===== src/rtl/mem_arbiter_if.sv =====
// Bus bundle between the fetch/data requesters, the memory and the arbiter.
// The slave modport is the arbiter's view; master is the surrounding environment.
interface mem_arbiter_if #(
    parameter int ADDR_W = 16,
    parameter int DATA_W = 32
);
    // Requests are level handshakes: a requester raises REQ with its fields
    // stable, sees a one-cycle GNT on acceptance, and holds until its one-cycle
    // VALID; MEM_READY completes the active memory access in that cycle.
    logic              IF_REQ;
    logic [ADDR_W-1:0] IF_ADDR;
    logic              IF_GNT;
    logic              IF_VALID;
    logic [DATA_W-1:0] IF_RDATA;

    logic              DM_REQ;
    logic              DM_WE;
    logic [ADDR_W-1:0] DM_ADDR;
    logic [DATA_W-1:0] DM_WDATA;
    logic              DM_GNT;
    logic              DM_VALID;
    logic [DATA_W-1:0] DM_RDATA;

    logic              MEM_EN;
    logic              MEM_WE;
    logic [ADDR_W-1:0] MEM_ADDR;
    logic [DATA_W-1:0] MEM_WDATA;
    logic [DATA_W-1:0] MEM_RDATA;
    logic              MEM_READY;

    logic              ERR;

    modport slave (
        input  IF_REQ, IF_ADDR, DM_REQ, DM_WE, DM_ADDR, DM_WDATA, MEM_RDATA, MEM_READY,
        output IF_GNT, IF_VALID, IF_RDATA, DM_GNT, DM_VALID, DM_RDATA,
               MEM_EN, MEM_WE, MEM_ADDR, MEM_WDATA, ERR
    );

    modport master (
        output IF_REQ, IF_ADDR, DM_REQ, DM_WE, DM_ADDR, DM_WDATA, MEM_RDATA, MEM_READY,
        input  IF_GNT, IF_VALID, IF_RDATA, DM_GNT, DM_VALID, DM_RDATA,
               MEM_EN, MEM_WE, MEM_ADDR, MEM_WDATA, ERR
    );
endinterface


===== src/rtl/mem_arbiter.sv =====
// Round-robin arbiter sharing one memory port between instruction fetch and data.
// Define MEM_ARBITER_TIMEOUT_EN to abort accesses that wait TO_CYC cycles for MEM_READY.
module mem_arbiter #(
    parameter int ADDR_W = 16,
    parameter int DATA_W = 32,
    parameter int TO_CYC = 255
) (
    input  logic         CLK,
    input  logic         RST_N,
    mem_arbiter_if.slave bus,
    output logic [1:0]   dbg_state
);

    typedef enum logic [1:0] {
        S_IDLE    = 2'd0,
        S_BUSY_IF = 2'd1,
        S_BUSY_DM = 2'd2,
        S_DONE    = 2'd3
    } state_t;

    state_t            state_q, state_d;
    logic              last_dm_q, last_dm_d;
    logic              if_gnt_q, if_gnt_d, dm_gnt_q, dm_gnt_d;
    logic              if_valid_q, if_valid_d, dm_valid_q, dm_valid_d;
    logic              err_q, err_d;
    logic              mem_en_q, mem_en_d, mem_we_q, mem_we_d;
    logic [ADDR_W-1:0] mem_addr_q, mem_addr_d;
    logic [DATA_W-1:0] mem_wdata_q, mem_wdata_d;
    logic [DATA_W-1:0] if_rdata_q, if_rdata_d, dm_rdata_q, dm_rdata_d;
    logic              grant_if, grant_dm, busy, to_hit;

    // Fetch wins a tie unless it was the last one served.
    assign grant_if = bus.IF_REQ && (!bus.DM_REQ || last_dm_q);
    assign grant_dm = bus.DM_REQ && !grant_if;
    assign busy     = (state_q == S_BUSY_IF) || (state_q == S_BUSY_DM);

`ifdef MEM_ARBITER_TIMEOUT_EN
    localparam int CNT_W = (TO_CYC > 1) ? $clog2(TO_CYC) : 1;
    logic [CNT_W-1:0] to_cnt_q, to_cnt_d;

    always_ff @(posedge CLK or negedge RST_N) begin
        if (!RST_N) to_cnt_q <= '0;
        else        to_cnt_q <= to_cnt_d;
    end

    always_comb begin
        to_cnt_d = to_cnt_q;
        if (state_q == S_IDLE)           to_cnt_d = '0;
        else if (busy && !bus.MEM_READY) to_cnt_d = to_cnt_q + 1'b1;
    end

    assign to_hit = busy && !bus.MEM_READY && (to_cnt_q == CNT_W'(TO_CYC - 1));
`else
    assign to_hit = 1'b0;
`endif

    // State and every output are registered together.
    always_ff @(posedge CLK or negedge RST_N) begin
        if (!RST_N) begin
            state_q     <= S_IDLE;
            last_dm_q   <= 1'b1;
            if_gnt_q    <= 1'b0;
            dm_gnt_q    <= 1'b0;
            if_valid_q  <= 1'b0;
            dm_valid_q  <= 1'b0;
            err_q       <= 1'b0;
            mem_en_q    <= 1'b0;
            mem_we_q    <= 1'b0;
            mem_addr_q  <= '0;
            mem_wdata_q <= '0;
            if_rdata_q  <= '0;
            dm_rdata_q  <= '0;
        end else begin
            state_q     <= state_d;
            last_dm_q   <= last_dm_d;
            if_gnt_q    <= if_gnt_d;
            dm_gnt_q    <= dm_gnt_d;
            if_valid_q  <= if_valid_d;
            dm_valid_q  <= dm_valid_d;
            err_q       <= err_d;
            mem_en_q    <= mem_en_d;
            mem_we_q    <= mem_we_d;
            mem_addr_q  <= mem_addr_d;
            mem_wdata_q <= mem_wdata_d;
            if_rdata_q  <= if_rdata_d;
            dm_rdata_q  <= dm_rdata_d;
        end
    end

    always_comb begin
        state_d = state_q;
        case (state_q)
            S_IDLE: begin
                if (grant_if)      state_d = S_BUSY_IF;
                else if (grant_dm) state_d = S_BUSY_DM;
            end
            S_BUSY_IF, S_BUSY_DM: begin
                if (bus.MEM_READY || to_hit) state_d = S_DONE;
            end
            default: state_d = S_IDLE;
        endcase
    end

    always_comb begin
        if_gnt_d    = 1'b0;
        dm_gnt_d    = 1'b0;
        if_valid_d  = 1'b0;
        dm_valid_d  = 1'b0;
        err_d       = 1'b0;
        last_dm_d   = last_dm_q;
        mem_en_d    = mem_en_q;
        mem_we_d    = mem_we_q;
        mem_addr_d  = mem_addr_q;
        mem_wdata_d = mem_wdata_q;
        if_rdata_d  = if_rdata_q;
        dm_rdata_d  = dm_rdata_q;
        case (state_q)
            S_IDLE: begin
                if (grant_if) begin
                    if_gnt_d    = 1'b1;
                    last_dm_d   = 1'b0;
                    mem_en_d    = 1'b1;
                    mem_we_d    = 1'b0;
                    mem_addr_d  = bus.IF_ADDR;
                    mem_wdata_d = '0;
                end else if (grant_dm) begin
                    dm_gnt_d    = 1'b1;
                    last_dm_d   = 1'b1;
                    mem_en_d    = 1'b1;
                    mem_we_d    = bus.DM_WE;
                    mem_addr_d  = bus.DM_ADDR;
                    mem_wdata_d = bus.DM_WDATA;
                end
            end
            S_BUSY_IF: begin
                if (bus.MEM_READY || to_hit) begin
                    if_valid_d = 1'b1;
                    err_d      = !bus.MEM_READY;
                    mem_en_d   = 1'b0;
                    mem_we_d   = 1'b0;
                    if (bus.MEM_READY) if_rdata_d = bus.MEM_RDATA;
                end
            end
            S_BUSY_DM: begin
                if (bus.MEM_READY || to_hit) begin
                    dm_valid_d = 1'b1;
                    err_d      = !bus.MEM_READY;
                    mem_en_d   = 1'b0;
                    mem_we_d   = 1'b0;
                    // Writes leave the last read word visible.
                    if (bus.MEM_READY && !mem_we_q) dm_rdata_d = bus.MEM_RDATA;
                end
            end
            default: ;
        endcase
    end

    assign bus.IF_GNT    = if_gnt_q;
    assign bus.IF_VALID  = if_valid_q;
    assign bus.IF_RDATA  = if_rdata_q;
    assign bus.DM_GNT    = dm_gnt_q;
    assign bus.DM_VALID  = dm_valid_q;
    assign bus.DM_RDATA  = dm_rdata_q;
    assign bus.MEM_EN    = mem_en_q;
    assign bus.MEM_WE    = mem_we_q;
    assign bus.MEM_ADDR  = mem_addr_q;
    assign bus.MEM_WDATA = mem_wdata_q;
    assign bus.ERR       = err_q;
    assign dbg_state     = state_q;

endmodule

===== src/flat_wrapper.sv =====
// flat-port wrapper written by rule: the top's interface ports become plain ports
module mem_arbiter_flat 
#(
    parameter int ADDR_W = 16,
    parameter int DATA_W = 32,
    parameter int TO_CYC = 255
)
  (CLK, RST_N, dbg_state, bus_IF_REQ, bus_IF_ADDR, bus_DM_REQ, bus_DM_WE, bus_DM_ADDR, bus_DM_WDATA, bus_MEM_RDATA, bus_MEM_READY, bus_IF_GNT, bus_IF_VALID, bus_IF_RDATA, bus_DM_GNT, bus_DM_VALID, bus_DM_RDATA, bus_MEM_EN, bus_MEM_WE, bus_MEM_ADDR, bus_MEM_WDATA, bus_ERR);
  mem_arbiter_if #(.ADDR_W(ADDR_W), .DATA_W(DATA_W)) bus_i ();
  input  logic CLK;
  input  logic RST_N;
  output logic [1:0] dbg_state;
  input wire logic [$bits(bus_i.IF_REQ)-1:0] bus_IF_REQ;
  input wire logic [$bits(bus_i.IF_ADDR)-1:0] bus_IF_ADDR;
  input wire logic [$bits(bus_i.DM_REQ)-1:0] bus_DM_REQ;
  input wire logic [$bits(bus_i.DM_WE)-1:0] bus_DM_WE;
  input wire logic [$bits(bus_i.DM_ADDR)-1:0] bus_DM_ADDR;
  input wire logic [$bits(bus_i.DM_WDATA)-1:0] bus_DM_WDATA;
  input wire logic [$bits(bus_i.MEM_RDATA)-1:0] bus_MEM_RDATA;
  input wire logic [$bits(bus_i.MEM_READY)-1:0] bus_MEM_READY;
  output wire logic [$bits(bus_i.IF_GNT)-1:0] bus_IF_GNT;
  output wire logic [$bits(bus_i.IF_VALID)-1:0] bus_IF_VALID;
  output wire logic [$bits(bus_i.IF_RDATA)-1:0] bus_IF_RDATA;
  output wire logic [$bits(bus_i.DM_GNT)-1:0] bus_DM_GNT;
  output wire logic [$bits(bus_i.DM_VALID)-1:0] bus_DM_VALID;
  output wire logic [$bits(bus_i.DM_RDATA)-1:0] bus_DM_RDATA;
  output wire logic [$bits(bus_i.MEM_EN)-1:0] bus_MEM_EN;
  output wire logic [$bits(bus_i.MEM_WE)-1:0] bus_MEM_WE;
  output wire logic [$bits(bus_i.MEM_ADDR)-1:0] bus_MEM_ADDR;
  output wire logic [$bits(bus_i.MEM_WDATA)-1:0] bus_MEM_WDATA;
  output wire logic [$bits(bus_i.ERR)-1:0] bus_ERR;
  assign bus_i.IF_REQ = bus_IF_REQ;
  assign bus_i.IF_ADDR = bus_IF_ADDR;
  assign bus_i.DM_REQ = bus_DM_REQ;
  assign bus_i.DM_WE = bus_DM_WE;
  assign bus_i.DM_ADDR = bus_DM_ADDR;
  assign bus_i.DM_WDATA = bus_DM_WDATA;
  assign bus_i.MEM_RDATA = bus_MEM_RDATA;
  assign bus_i.MEM_READY = bus_MEM_READY;
  assign bus_IF_GNT = bus_i.IF_GNT;
  assign bus_IF_VALID = bus_i.IF_VALID;
  assign bus_IF_RDATA = bus_i.IF_RDATA;
  assign bus_DM_GNT = bus_i.DM_GNT;
  assign bus_DM_VALID = bus_i.DM_VALID;
  assign bus_DM_RDATA = bus_i.DM_RDATA;
  assign bus_MEM_EN = bus_i.MEM_EN;
  assign bus_MEM_WE = bus_i.MEM_WE;
  assign bus_MEM_ADDR = bus_i.MEM_ADDR;
  assign bus_MEM_WDATA = bus_i.MEM_WDATA;
  assign bus_ERR = bus_i.ERR;
  mem_arbiter #(.ADDR_W(ADDR_W), .DATA_W(DATA_W), .TO_CYC(TO_CYC)) u_core (.CLK(CLK), .RST_N(RST_N), .bus(bus_i), .dbg_state(dbg_state));
endmodule

===== config.mk =====
export PLATFORM = asap7
export DESIGN_NAME = mem_arbiter_flat
export DESIGN_NICKNAME = d
export VERILOG_FILES = /design/src/rtl/mem_arbiter_if.sv /design/src/rtl/mem_arbiter.sv /design/src/flat_wrapper.sv
export SDC_FILE = /design/constraint.sdc
export NUM_CORES = 1
export LEC_CHECK = 0
export BUFFER_PORTS_ARGS = -buffer_cell BUFx2_ASAP7_75t_R
export CORE_UTILIZATION = 52
export CORNER = BC
export CTS_CLUSTER_DIAMETER = 10
export DETAILED_ROUTE_END_ITERATION = 16
export PLACE_DENSITY = 0.88
export SETUP_SLACK_MARGIN = 10.0
export SLEW_MARGIN = 30
export SYNTH_ARGS = -nofsm -noshare
export SYNTH_HDL_FRONTEND = slang
export SYNTH_SLANG_ARGS = --single-unit

===== constraint.sdc =====
# times in ps, capacitances in fF
create_clock -name CLK -period 190 [get_ports CLK]
set_clock_uncertainty 5 [all_clocks]
set_input_delay 19 -clock CLK [delete_from_list [all_inputs] [get_ports CLK]]
set_output_delay 19 -clock CLK [all_outputs]
set_load 5 [all_outputs]

### Yosys cells after proc, flatten, opt, wreduce, memory -nomap -nowiden

Cells that the tools add are included.

| operators by class | value |
|---|---|
| add/sub/neg operators | 0 |
| multipliers | 0 |
| divide/modulo/power cells | 0 |
| magnitude comparators | 0 |
| eq/ne operators | 4 |
| shift-type cells | 0 |
| multiplexer cells | 26 |
| bitwise operators | 0 |
| reduce and logical (&&, ||, !) cells | 17 |

Operator list:

| kind | count |
|---|---|
| $mux 32 | 2 |
| $mux 16 | 2 |
| $mux 1 | 16 |
| $mux 2 | 3 |
| $reduce_and 2->1 | 3 |
| $reduce_and 3->1 | 2 |
| $logic_not 1->1 | 4 |
| $pmux 1 s2 | 2 |
| $pmux 2 s2 | 1 |
| $reduce_bool 2->1 | 2 |
| $logic_and 1x1->1 | 3 |
| $ne 3x1->1 const B | 1 |
| $eq 2x1->1 const B | 1 |
| $eq 2x2->1 const B | 1 |
| $logic_not 2->1 | 1 |
| $ne 2x1->1 const B | 1 |
| $reduce_or 2->1 | 1 |
| $logic_or 1x1->1 | 1 |

| word-level totals | value |
|---|---|
| bits in registers | 122 |
| latch bits | 0 |
| bits in writable memories | 0 |
| ROM bits | 0 |
| input bits | 102 |
| output and inout bits | 121 |
| word-level logic and storage cells | 60 |
| memories | 0 |

### Longest topological paths before layout

Gate-level depths: netlist of the first run.

| depth | value |
|---|---|
| word-level depth | 8 |
| mapped depth | 6 |
| gate-level depth less buffers | 3 |

### Least setup slack after synthesis of the first run

No wires, ideal clock.

| path | value |
|---|---|
| path kind | register to register |
| from | register u_core.state_q[1] (netlist: u_core.dbg_state[1]) |
| to | register u_core.mem_addr_q[2] (netlist: u_core.bus.MEM_ADDR[2]) |
| setup time | 14.7 ps |
| arrival time | 140.2 ps |
| required time | 170.3 ps |
| slack | 30.1 ps |
| stages on the path, launching flop included | 7 |
| path buffers | 3 |
| period minus slack after synthesis | 159.9 ps |
| cell sequence | DFFASRHQNx1 -> BUFx6f -> OA211x2 -> BUFx6f -> BUFx12f -> OAI21x1 -> OA22x2 |

| on the way | value |
|---|---|
| longest elaborated chain between the ends | 2 |

RTL lines:

| item | line | text |
|---|---|---|
| start, declared | mem_arbiter.sv:21 | `state_t state_q, state_d;` |
| start signal, assigned | mem_arbiter.sv:74 | `state_q <= state_d;` |
| $logic_not 2->1 | mem_arbiter.sv:117 | `case (state_q)` |
| $reduce_and 2->1 (no source line) | n/a |  |
| end signal, assigned | mem_arbiter.sv:83 | `mem_addr_q <= mem_addr_d;` |
| end, declared | mem_arbiter.sv:27 | `logic [ADDR_W-1:0] mem_addr_q, mem_addr_d;` |

Every way passes these cells.
A chain may end at the register's enable or synchronous reset.

### Worst setup path after layout of the first run

| path | value |
|---|---|
| from | register u_core.state_q[1] (netlist: u_core.dbg_state[1]) |
| to | output port dbg_state[1] |

RTL lines:

| item | line | text |
|---|---|---|
| end, declared | flat_wrapper.sv:12 | `output logic [1:0] dbg_state;` |

No word-level cell between the ends.

==> results.tsv, run 1 <==
stage	metric	value	unit
run_status	status	finished clean	
sta	whs	0.526	ps
logic_synthesis	async_flop_share	100	%
cells_and_area	num-fill-cells	627	
cells_and_area	area_growth	57.4	%
critical_path	critical_path_class	flop to output pin	
power_and_ir_drop	power.leakage	62.6	nW
sta	slew-limit-headroom	52.5	%
place	routabilityCongestion	0.604	
floorplanning	start_util	52.9	%
logic_synthesis	synth_area_leaders	DFFASRHQNx1 55%, INVx1 6.2%, OA21x2 6.2%	
route	wire_per_inst	2.11	um
floorplanning	die_h	14.6	um
logic_synthesis	synth_cell_types	30	
cells_and_area	layout_common_cells	477 x BUFx2, 121 x DFFASRHQNx1, 121 x TIEHIx1	
critical_path	worst_path_dominant_cell_family	buffers and inverters	
logic_synthesis	synth_seq_cells	121	
floorplanning	die_area	213	um^2
logic_synthesis	synth_top_area_share	55.5	%
route	wl_m3	1400	um
route	drt-total-wl	2650	um
cells_and_area	utilization	83.3	%
critical_path	cp-start-kind	flop	
sta	max_freq	5.47	GHz
hold_path	hold_path_class	input port to flop	
floorplanning	ios	223	
sta	fin_tns_setup	0	ps
cells_and_area	antennaDiodeCount	0	
route	drt-m2-wl	733	um
cts	clkTransAtPathRegs	11	ps
critical_path	cp_slowest_stage_delay	45	ps
sta	final.period_utilization	96.3	%
cells_and_area	layout.cells.most_common	BUFx2	
place	dp.cells	957	
logic_synthesis	synth_ff_type	DFFASRHQNx1	
cells_and_area	drive_above_1_share	54.5	%
route	via_per_inst	6.47	
sta	setup_viol_count_final	0	
place	portBuffers	221	
run	maxCapViolCount	0	
route	drc	0	
route	postRouteAntennaNets	0	
floorplanning	core_area	156	um^2
sta	drv_slew	0	
logic_synthesis	synth_area	82.7	um^2
logic_synthesis	synth_seq_area_share	55.5	%
cts	clk_latency	61	ps
route	detailroute.wirelength.m4	377	um
cts	root_buffer	BUFx4	
sta	max_slew.worst_pin.slew	152	ps
critical_path	path_max_fanout	3	
sta	finalCriticalPeriod	183	ps
power_and_ir_drop	cellPowerDensity	46100	nW/um^2
critical_path	crit_buf_inv	4	
logic_synthesis	synth_area_per_cell	0.152	um^2
logic_synthesis	synth_warnings	1	
route	dr.pass1.iters	4	
floorplanning	rows	46	
global_routing	grt_max_degree	41	
cts	cts_tree	done	
cts	clock_tree.buffer_depth	2	
global_routing	grt_pass1_vias	7541	
global_routing	grt-ovfl-total	0	
power_and_ir_drop	power	6.00	mW
cts	htreeDepth	4	
global_routing	grt_pass1_wl	3770	um
logic_synthesis	synthCells	543	
global_routing	gr-usage-all-layers	14.1	%
place	post-dp-hpwl	1480	um
floorplanning	die_w	14.6	um
sta	final_hold_viol_count	0	
sta	grt_setup_unrepaired	true	
route	via_count	8105	
critical_path	cp.arrival	159	ps
critical_path	end_kind	output pin	
cts	cts_made_buffers	17	
cts	cts_sinks	121	
critical_path	crit_slowest_cell	DFFASRHQNx1	
critical_path	path_cells	BUFx3 -> INVx4 -> BUFx12f -> BUFx4f	
critical_path	crit_required	166	ps
cells_and_area	nNetsFinal	1251	
route	drt-initial-drc-count	119	
power_and_ir_drop	ir_drop	13.0	mV
cells_and_area	fin_cells	1253	
logic_synthesis	synth_area_leader_cell	DFFASRHQNx1	
[routing by layer]
layer | up-vias | track usage [%] | part of all wire [%]
M1 | 2877 | - | -
M2 | 4252 | 27.0 | 28
M6 | 0 | 0 | 0
M7 | - | 0 | 0
M5 | 0 | 5.05 | 5.2
M4 | 170 | 6.02 | 14
M3 | 806 | 30.6 | 53
[where the power goes]
part,leakage [nW],internal [mW],switching (mW)
logic,43.7,1.27,1.87
registers,14.0,1.57,0.153
clock network,4.90,0.733,0.400
[worst reg2reg max path: cells and delay by family, from the launching register on]
family                 cells  stage delay (ps)
DFF                        1               45
buffers and inverters      5               81
AOI/OAI and AO/OA          1               11
and+or+nand+nor            1               26
[cells in the mapped netlist (all sizes together), types with 5 or more instances]
cell	count
AND2	5
AND4	32
AO21	38
AO22	32
BUF	44
DFFASRHQN	121
INV	121
NAND2	19
OA21	50
OA22	16
OAI21	18
OR3	34
[timing repair]
action                     CTS  global route
gates cloned                 1             1
setup endpoints to repair   41            66
pin swaps                    0             1
hold endpoints to repair   160            43
setup buffers                5             3
resized for setup            4             7
hold buffers               200            55
[worst paths after layout]
check                                               startpoint                              endpoint  slack [ps]  cells past startpoint
setup / recovery               u_core.dbg_state[1]$_DFFE_PN0P_                          dbg_state[1]           7                      4
hold / removal                               bus_MEM_RDATA[30]   u_core.bus.DM_RDATA[30]$_DFFE_PN0P_         0.5                      5
setup reg to reg               u_core.dbg_state[1]$_DFFE_PN0P_    u_core.bus.DM_RDATA[0]$_DFFE_PN0P_           9                      7
hold reg to reg            u_core.bus.MEM_WDATA[8]$_DFFE_PN0P_   u_core.bus.MEM_WDATA[8]$_DFFE_PN0P_          42                      2
max in group asynchronous                                RST_N  u_core.bus.MEM_WDATA[24]$_DFFE_PN0P_         105                      5
min in group asynchronous                                RST_N   u_core.bus.IF_RDATA[22]$_DFFE_PN0P_           6                      5
[flip-flops by register name (all words and copies together), names as in the netlist]
register / cells
u_core.bus.MEM_WDATA: 32
u_core.bus.DM_GNT: 1
u_core.bus.MEM_EN: 1
u_core.bus.IF_GNT: 1
u_core.bus.DM_RDATA: 32
u_core.bus.IF_RDATA: 32
u_core.bus.DM_VALID: 1
u_core.bus.IF_VALID: 1
u_core.bus.MEM_WE: 1
u_core.dbg_state: 2
u_core.last_dm_q: 1
u_core.bus.MEM_ADDR: 16
[per-stage QoR]
step / area, um^2 / setup slack, ps
finish: 130 / 7.04
global route: 130 / 1.93
CTS: 126 / 4.58
detailed placement: 105 / 6.86
global placement: 105 / 8.40
floorplan: 88.0 / 30.1
[cells by family after synthesis]
| kind of cell | count (synthesis) | synth area share [%] |
|---|---|---|
| compound gates | 160 | 21.7 |
| buf+inv | 165 | 11.9 |
| flops | 121 | 55.5 |
| other cells | 2 | 0.106 |
| simple gates | 95 | 10.8 |
[layout make-up]
cell class                      instances  area, um^2  share of cell area (%)
Tap cell                               92        2.68                    2.06
Inverter                              121        5.38                    4.13
Tie cell                              122        5.34                    4.10
Clock buffer                           27        5.00                    3.84
Multi-Input combinational cell        256        27.1                    20.8
Clock inverter                          4       0.321                   0.246
Timing Repair Buffer                  510        38.4                    29.5
Sequential cell                       121        45.9                    35.2
(Power assumes the default switching activity.)
==> run 2: changes to the inputs <==
clock period = 208 ps   (was 190 ps; I/O delays follow)
==> run 2 against run 1 <==
Compared with the run above: flip-flop and latch count is the same; final cell count shrank 2.6%; core utilization shrank 1.7 points; cell area shrank 2.0%; critical path depth grew 3; via count shrank 3.7%; sequential share of layout area grew 0.73 points; worst hold slack gained 1.7 ps; largest cell class unchanged; highest routed layer unchanged.
==> results.tsv, run 2 (synthesized netlist as in run 1, its figures left out) <==
stage	metric	value	unit	change
sta	max_freq	5.10	GHz	
route	via_per_inst	6.39		-1.2%
critical_path	reg2reg_to	u_core.bus.MEM_ADDR[4]$_DFFE_PN0P_		
critical_path	path_max_fanout	33		+30
global_routing	grt-ovfl-total	0		unchanged
critical_path	r2r_cells	7		unchanged
sta	final_hold_viol_count	0		unchanged
floorplanning	start_util	52.9	%	unchanged
route	via_count	7802		-3.7%
route	wire_per_inst	2.03	um	-4.0%
critical_path	crit_required	249	ps	+83 ps
floorplanning	core_area	156	um^2	unchanged
critical_path	timing.rr.start	u_core.dbg_state[1]$_DFFE_PN0P_		
place	dp.cells	949		-0.84%
critical_path	crit_buf_inv	4		unchanged
cts	cts_sinks	121		unchanged
sta	drv_slew	0		unchanged
cells_and_area	nNetsFinal	1219		-2.6%
floorplanning	ios	223		unchanged
cts	root_buffer	BUFx4		
cells_and_area	stdcell_area	128	um^2	-2.0%
floorplanning	die_h	14.6	um	unchanged
critical_path	worst_path_dominant_cell_family	buffers and inverters		
power_and_ir_drop	power	5.58	mW	-7.0%
route	postRouteAntennaNets	0		unchanged
power_and_ir_drop	cellPowerDensity	43700	nW/um^2	-5.1%
global_routing	grt_pass1_vias	7394		-1.9%
critical_path	crit_slowest_cell	DFFASRHQNx1		
sta	whs	2.23	ps	+1.70 ps
global_routing	grt_max_degree	35		-15%
cells_and_area	area_growth	54.2	%	
sta	max_slew.worst_pin.slew	138	ps	-14.0 ps
sta	grt_setup_unrepaired	false		
critical_path	rrSetupSlack	12	ps	+3 ps
power_and_ir_drop	power.leakage	60.8	nW	-3.0%
critical_path	cp.arrival	237	ps	+78 ps
route	dr.pass1.iters	4		unchanged
route	drt-initial-drc-count	135		+13%
global_routing	gr-usage-all-layers	13.5	%	-0.53 points
critical_path	cp_common_cell	BUFx6f		
place	pre_cts_slack	21.6	ps	+14.8 ps
critical_path	cp-start-kind	flop		
sta	setup_viol_count_final	0		unchanged
run_status	status	finished clean		
sta	postLayoutSetupSlackWorst	11.8	ps	+4.80 ps
sta	finalCriticalPeriod	196	ps	
power_and_ir_drop	ir_drop	12.0	mV	-7.7%
cells_and_area	utilization	81.6	%	-1.7 points
cells_and_area	antennaDiodeCount	0		unchanged
cells_and_area	fin_cells	1221		-2.6%
global_routing	grt_pass1_wl	3650	um	-3.3%
floorplanning	rows	46		unchanged
run	maxCapViolCount	0		unchanged
sta	fin_tns_setup	0	ps	unchanged
cts	clock_tree.buffer_depth	2		unchanged
critical_path	path_depth	7		+3
place	portBuffers	221		unchanged
cells_and_area	num-fill-cells	596		-4.9%
cts	clkTransAtPathRegs	11	ps	about the same
cts	htreeDepth	4		unchanged
floorplanning	die_w	14.6	um	unchanged
cts	cts_made_buffers	17		unchanged
critical_path	cp_slowest_stage_delay	42	ps	-3 ps
critical_path	end_kind	flop		
cts	clk_latency	60	ps	about the same
sta	final.period_utilization	94.3	%	
critical_path	critical_path_class	flop to flop		
hold_path	hold_path_class	input port to flop		
place	post-dp-hpwl	1450	um	-2.4%
critical_path	path_cells	BUFx6f -> BUFx3 -> OA211x2 -> BUFx6f -> OAI21x1 -> OA22x2 -> BUFx2		
critical_path	endpoint	u_core.bus.MEM_ADDR[4]$_DFFE_PN0P_		
place	routabilityCongestion	0.600		-0.66%
floorplanning	die_area	213	um^2	unchanged
route	drt-total-wl	2480	um	-6.5%
route	drc	0		unchanged
place	postPlaceCellArea	104	um^2	-0.78%
cts	cts_tree	done		
cells_and_area	layout.cells.most_common	BUFx2		
critical_path	cp-startpoint	u_core.dbg_state[1]$_DFFE_PN0P_		
cells_and_area	drive_above_1_share	53.2	%	-1.3 points
cells_and_area	layout_common_cells	456 x BUFx2, 121 x DFFASRHQNx1, 121 x TIEHIx1		
sta	slew-limit-headroom	56.8	%	+4.4 points
run 2: cell types whose count changed in the layout (fill, tap and decap cells not counted), sizes merged:
cell  change
BUF      -31
OA21      -1
run 2: layout make-up:
cell class | instances | area [um^2] | area share, %
repair buffers | 479 | 35.9 | 28.2
well taps | 92 | 2.68 | 2.10
clock buffers | 27 | 5.04 | 3.96
clock inverters | 4 | 0.321 | 0.252
tie cells | 122 | 5.34 | 4.19
inverters | 121 | 5.35 | 4.20
flip-flops and latches | 121 | 45.9 | 36.0
multi-input cells | 255 | 27.0 | 21.2
run 2: how the worst min path moves through the flow:
stage / startpoint / endpoint / slack [ps] / cells past startpoint
6_report: bus_IF_ADDR[9] / u_core.bus.MEM_ADDR[9]$_DFFE_PN0P_ / 2 / 5
5_1_grt: bus_IF_ADDR[9] / u_core.bus.MEM_ADDR[9]$_DFFE_PN0P_ / 0.5 / 5
4_1_cts: bus_DM_ADDR[13] / u_core.bus.MEM_ADDR[13]$_DFFE_PN0P_ / -20 / 3
3_5_place_dp: RST_N / u_core.bus.DM_RDATA[2]$_DFFE_PN0P_ / 29 / 1
3_3_place_gp: RST_N / u_core.bus.DM_RDATA[2]$_DFFE_PN0P_ / 30 / 1
2_1_floorplan: RST_N / u_core.last_dm_q$_DFFE_PN1P_ / -10 / 0
run 2: routing by layer:
metal | global-route usage (%) | vias to the layer above | routed length, um
M1 | - | 2811 | -
M2 | 26.0 | 4065 | 682
M3 | 29.3 | 771 | 1310
M4 | 6.04 | 155 | 361
M5 | 4.89 | 0 | 127
M6 | 0 | 0 | 0
M7 | 0 | - | 0
run 2: worst reg2reg max path, stage by stage, from the launching register on:
cell and delay (ps):
DFFASRHQNx1 42, BUFx6f 17, BUFx3 15, OA211x2 26, BUFx6f 24, OAI21x1 23
OA22x2 18, BUFx2 13
run 2: repair_timing:
| item | CTS | global route |
|---|---|---|
| hold endpoints to repair | 152 | 21 |
| hold buffers | 198 | 36 |
| cloned | 1 | 0 |
| setup buffers | 0 | 6 |
| resized for setup | 9 | 1 |
| setup endpoints to repair | 1 | 47 |
run 2: report_power, final:
group / leakage [nW] / total (mW) / switching (mW) / internal, mW
registers: 14.0 / 1.58 / 0.141 / 1.44
clock network: 4.94 / 1.04 / 0.363 / 0.675
logic: 41.8 / 2.96 / 1.72 / 1.24
==> run 3: changes to the inputs <==
CORE_UTILIZATION = 53   (was 52)
CTS_BUF_LIST = BUFx8_ASAP7_75t_R   (was not set)
PLACE_DENSITY = 0.9   (was 0.88)
clock period = 200 ps   (was 208 ps; I/O delays follow)
==> run 3 against run 2 <==
Compared with the run above: register-to-register slack worse by 5 ps; cell area down 6.5%; via count decreased by 6.2%; final cell count shrank 7.9%; worst setup slack lost 4.5 ps; combinational power is 2% lower; critical path depth decreased by 1; non-clock buffer count fell by 97; critical path type unchanged; largest cell class unchanged.
==> results.tsv, run 3 (synthesized netlist as in run 1, its figures left out) <==
stage	metric	value	unit	change
place	post-dp-hpwl	1470	um	+1.7%
sta	drv_slew	0		unchanged
cells_and_area	nNetsFinal	1124		-7.8%
critical_path	crit_buf_inv	3		-1
route	via_count	7321		-6.2%
cells_and_area	antennaDiodeCount	0		unchanged
critical_path	rrSetupSlack	7	ps	-5 ps
run	maxCapViolCount	0		unchanged
floorplanning	core_area	151	um^2	-3.4%
cts	clock_tree.buffer_depth	2		unchanged
route	detailroute.wirelength.m4	354	um	-1.9%
critical_path	cp.arrival	219	ps	-18 ps
floorplanning	die_area	210	um^2	-1.6%
hold_path	hold_start	bus_IF_ADDR[13]		
critical_path	cp-start-kind	flop		
global_routing	m3_usage	26.3	%	-3.0 points
hold_path	hold_path_class	input port to flop		
sta	max_slew.worst_pin.slew	123	ps	-14.7 ps
run_status	status	finished clean		
floorplanning	ios	223		unchanged
route	wl_m3	1090	um	-17%
floorplanning	die_w	14.5	um	-0.81%
sta	grt_setup_unrepaired	true		
critical_path	critical_path_class	flop to flop		
route	drc	0		unchanged
power_and_ir_drop	ir_drop	11.5	mV	-4.3%
critical_path	crit_required	226	ps	-23 ps
global_routing	grt_pass1_vias	6998		-5.4%
cts	clkTransAtPathRegs	12	ps	about the same
cts	root_buffer	BUFx8		
sta	final_hold_viol_count	0		unchanged
place	routabilityCongestion	0.585		-2.4%
global_routing	grt-ovfl-total	0		unchanged
route	dr.pass1.iters	4		unchanged
route	postRouteAntennaNets	0		unchanged
critical_path	path_max_fanout	20		-39%
critical_path	r2r_cells	6		-1
cts	cts_sinks	121		unchanged
power_and_ir_drop	power	5.34	mW	-4.3%
critical_path	reg2reg_to	u_core.bus.IF_RDATA[19]$_DFFE_PN0P_		
sta	max_freq	5.19	GHz	+1.8%
cells_and_area	layout.cells.most_common	BUFx2		
critical_path	path_cells	BUFx3 -> BUFx3 -> NAND2x2 -> BUFx3 -> OR3x1 -> OA21x2		
power_and_ir_drop	cellPowerDensity	44800	nW/um^2	+2.4%
global_routing	grt_pass1_wl	3460	um	-5.1%
route	wire_per_inst	1.97	um	-3.0%
hold_path	whs_path_depth	4		-1
cells_and_area	drive_above_1_share	48.5	%	-4.8 points
place	portBuffers	221		unchanged
cts	cts_made_buffers	17		unchanged
global_routing	grt.busiest_layer	M2		
cts	htreeDepth	4		unchanged
route	drt-m2-wl	654	um	-4.1%
route	via_per_inst	6.51		+1.9%
floorplanning	rows	45		-2.2%
sta	slew-limit-headroom	61.4	%	+4.6 points
power_and_ir_drop	power.leakage	54.8	nW	-9.8%
global_routing	grt_use_m4	6.15	%	+0.11 points
critical_path	timing.rr.start	u_core.dbg_state[1]$_DFFE_PN0P_		
critical_path	cp_slowest_stage_delay	50	ps	+8 ps
route	drt-total-wl	2210	um	-11%
global_routing	gr-usage-all-layers	12.9	%	-0.63 points
floorplanning	die_h	14.5	um	-0.81%
cts	cts_tree	done		
critical_path	end_kind	flop		
critical_path	cp_common_cell	BUFx3		
floorplanning	start_util	54.8	%	+1.9 points
hold_path	hold_end	u_core.bus.MEM_ADDR[13]$_DFFE_PN0P_		
sta	finalCriticalPeriod	193	ps	-3.46 ps
cells_and_area	area_growth	44.1	%	
sta	final.period_utilization	96.4	%	+2.0 points
global_routing	grt_util_m2	26.5	%	+0.51 points
critical_path	worst_path_dominant_cell_family	buffers and inverters		
route	drt-initial-drc-count	170		+26%
cts	clk_latency	46	ps	-14 ps
sta	fin_tns_setup	0	ps	unchanged
critical_path	crit_slowest_cell	DFFASRHQNx1		
sta	setup_viol_count_final	0		unchanged
global_routing	grt_max_degree	37		+5.7%
cells_and_area	layout_common_cells	354 x BUFx2, 122 x INVx1, 121 x DFFASRHQNx1, 121 x TIEHIx1, 51 x OA21x2		
==> run 3: changes by cell type in the layout (fill, tap and decap cells not counted), sizes merged <==
cell	previous run	this run
BUF	506	401
OA21	50	51
INV	125	133
NOR2	3	4
==> run 3: power breakdown <==
part | total (mW) | switching, mW | internal [mW]
Clock | 0.802 | 0.354 | 0.448
Sequential | 1.63 | 0.139 | 1.49
Combinational | 2.90 | 1.73 | 1.18
==> run 3: worst min-delay path, delay by kind of cell <==
kind            cells  cell delay (ps)
simple gates        1                9
buf+inv             1               11
compound gates      2               25
==> run 3: worst max-delay path by stage <==
stage | start | end | slack, ps | cells after the start
3_3_place_gp | u_core.dbg_state[0]$_DFFE_PN0P_ | u_core.bus.IF_RDATA[20]$_DFFE_PN0P_ | 15 | 3
3_5_place_dp | u_core.dbg_state[0]$_DFFE_PN0P_ | u_core.bus.MEM_WDATA[9]$_DFFE_PN0P_ | 12 | 3
5_1_grt | u_core.dbg_state[1]$_DFFE_PN0P_ | u_core.bus.IF_RDATA[22]$_DFFE_PN0P_ | 6 | 5
2_1_floorplan | u_core.dbg_state[1]$_DFFE_PN0P_ | u_core.bus.MEM_ADDR[2]$_DFFE_PN0P_ | 40 | 6
6_report | u_core.dbg_state[1]$_DFFE_PN0P_ | u_core.bus.IF_RDATA[19]$_DFFE_PN0P_ | 7 | 6
4_1_cts | u_core.dbg_state[1]$_DFFE_PN0P_ | u_core.bus.MEM_ADDR[4]$_DFFE_PN0P_ | 13 | 6
==> run 3: cell type report <==
class	instances	area, um^2
fill	654	31.7
inverter	121	5.35
timing repair buffer	382	28.8
clock inverter	12	0.744
tap	90	2.62
clock buffer	19	3.32
tie	122	5.34
multi-input combinational	257	27.1
sequential	121	45.9
==> run 3: layer usage <==
layer / vias to the layer above / share of wire, %
M1: 2624 / -
M5: 0 / 5.2
M6: 0 / 0
M3: 746 / 49
M7: - / 0
M2: 3811 / 30
M4: 140 / 16
==> run 3: stage by stage <==
stage / instances / util [%] / instance area, um^2 / hold WS [ps] / setup slack [ps]
2_1_floorplan: 663 / - / 88.0 / -10.8 / 40.1
3_3_place_gp: 952 / 69.3 / 105 / 30.3 / 14.7
3_5_place_dp: 952 / 69.3 / 105 / 30.4 / 12.0
4_1_cts: 1121 / 78.8 / 119 / 0.00692 / 13.0
5_1_grt: 1124 / 79.0 / 119 / 0.565 / 6.13
6_report: 1124 / 79.0 / 119 / 1.57 / 7.29
==> run 3: what timing repair did <==
action | in CTS | in global routing
resized for setup | 0 | 1
setup buffers | 3 | 2
cloned | 1 | 1
setup endpoints to repair | 12 | 12
hold buffers | 134 | 0
hold endpoints to repair | 151 | 0
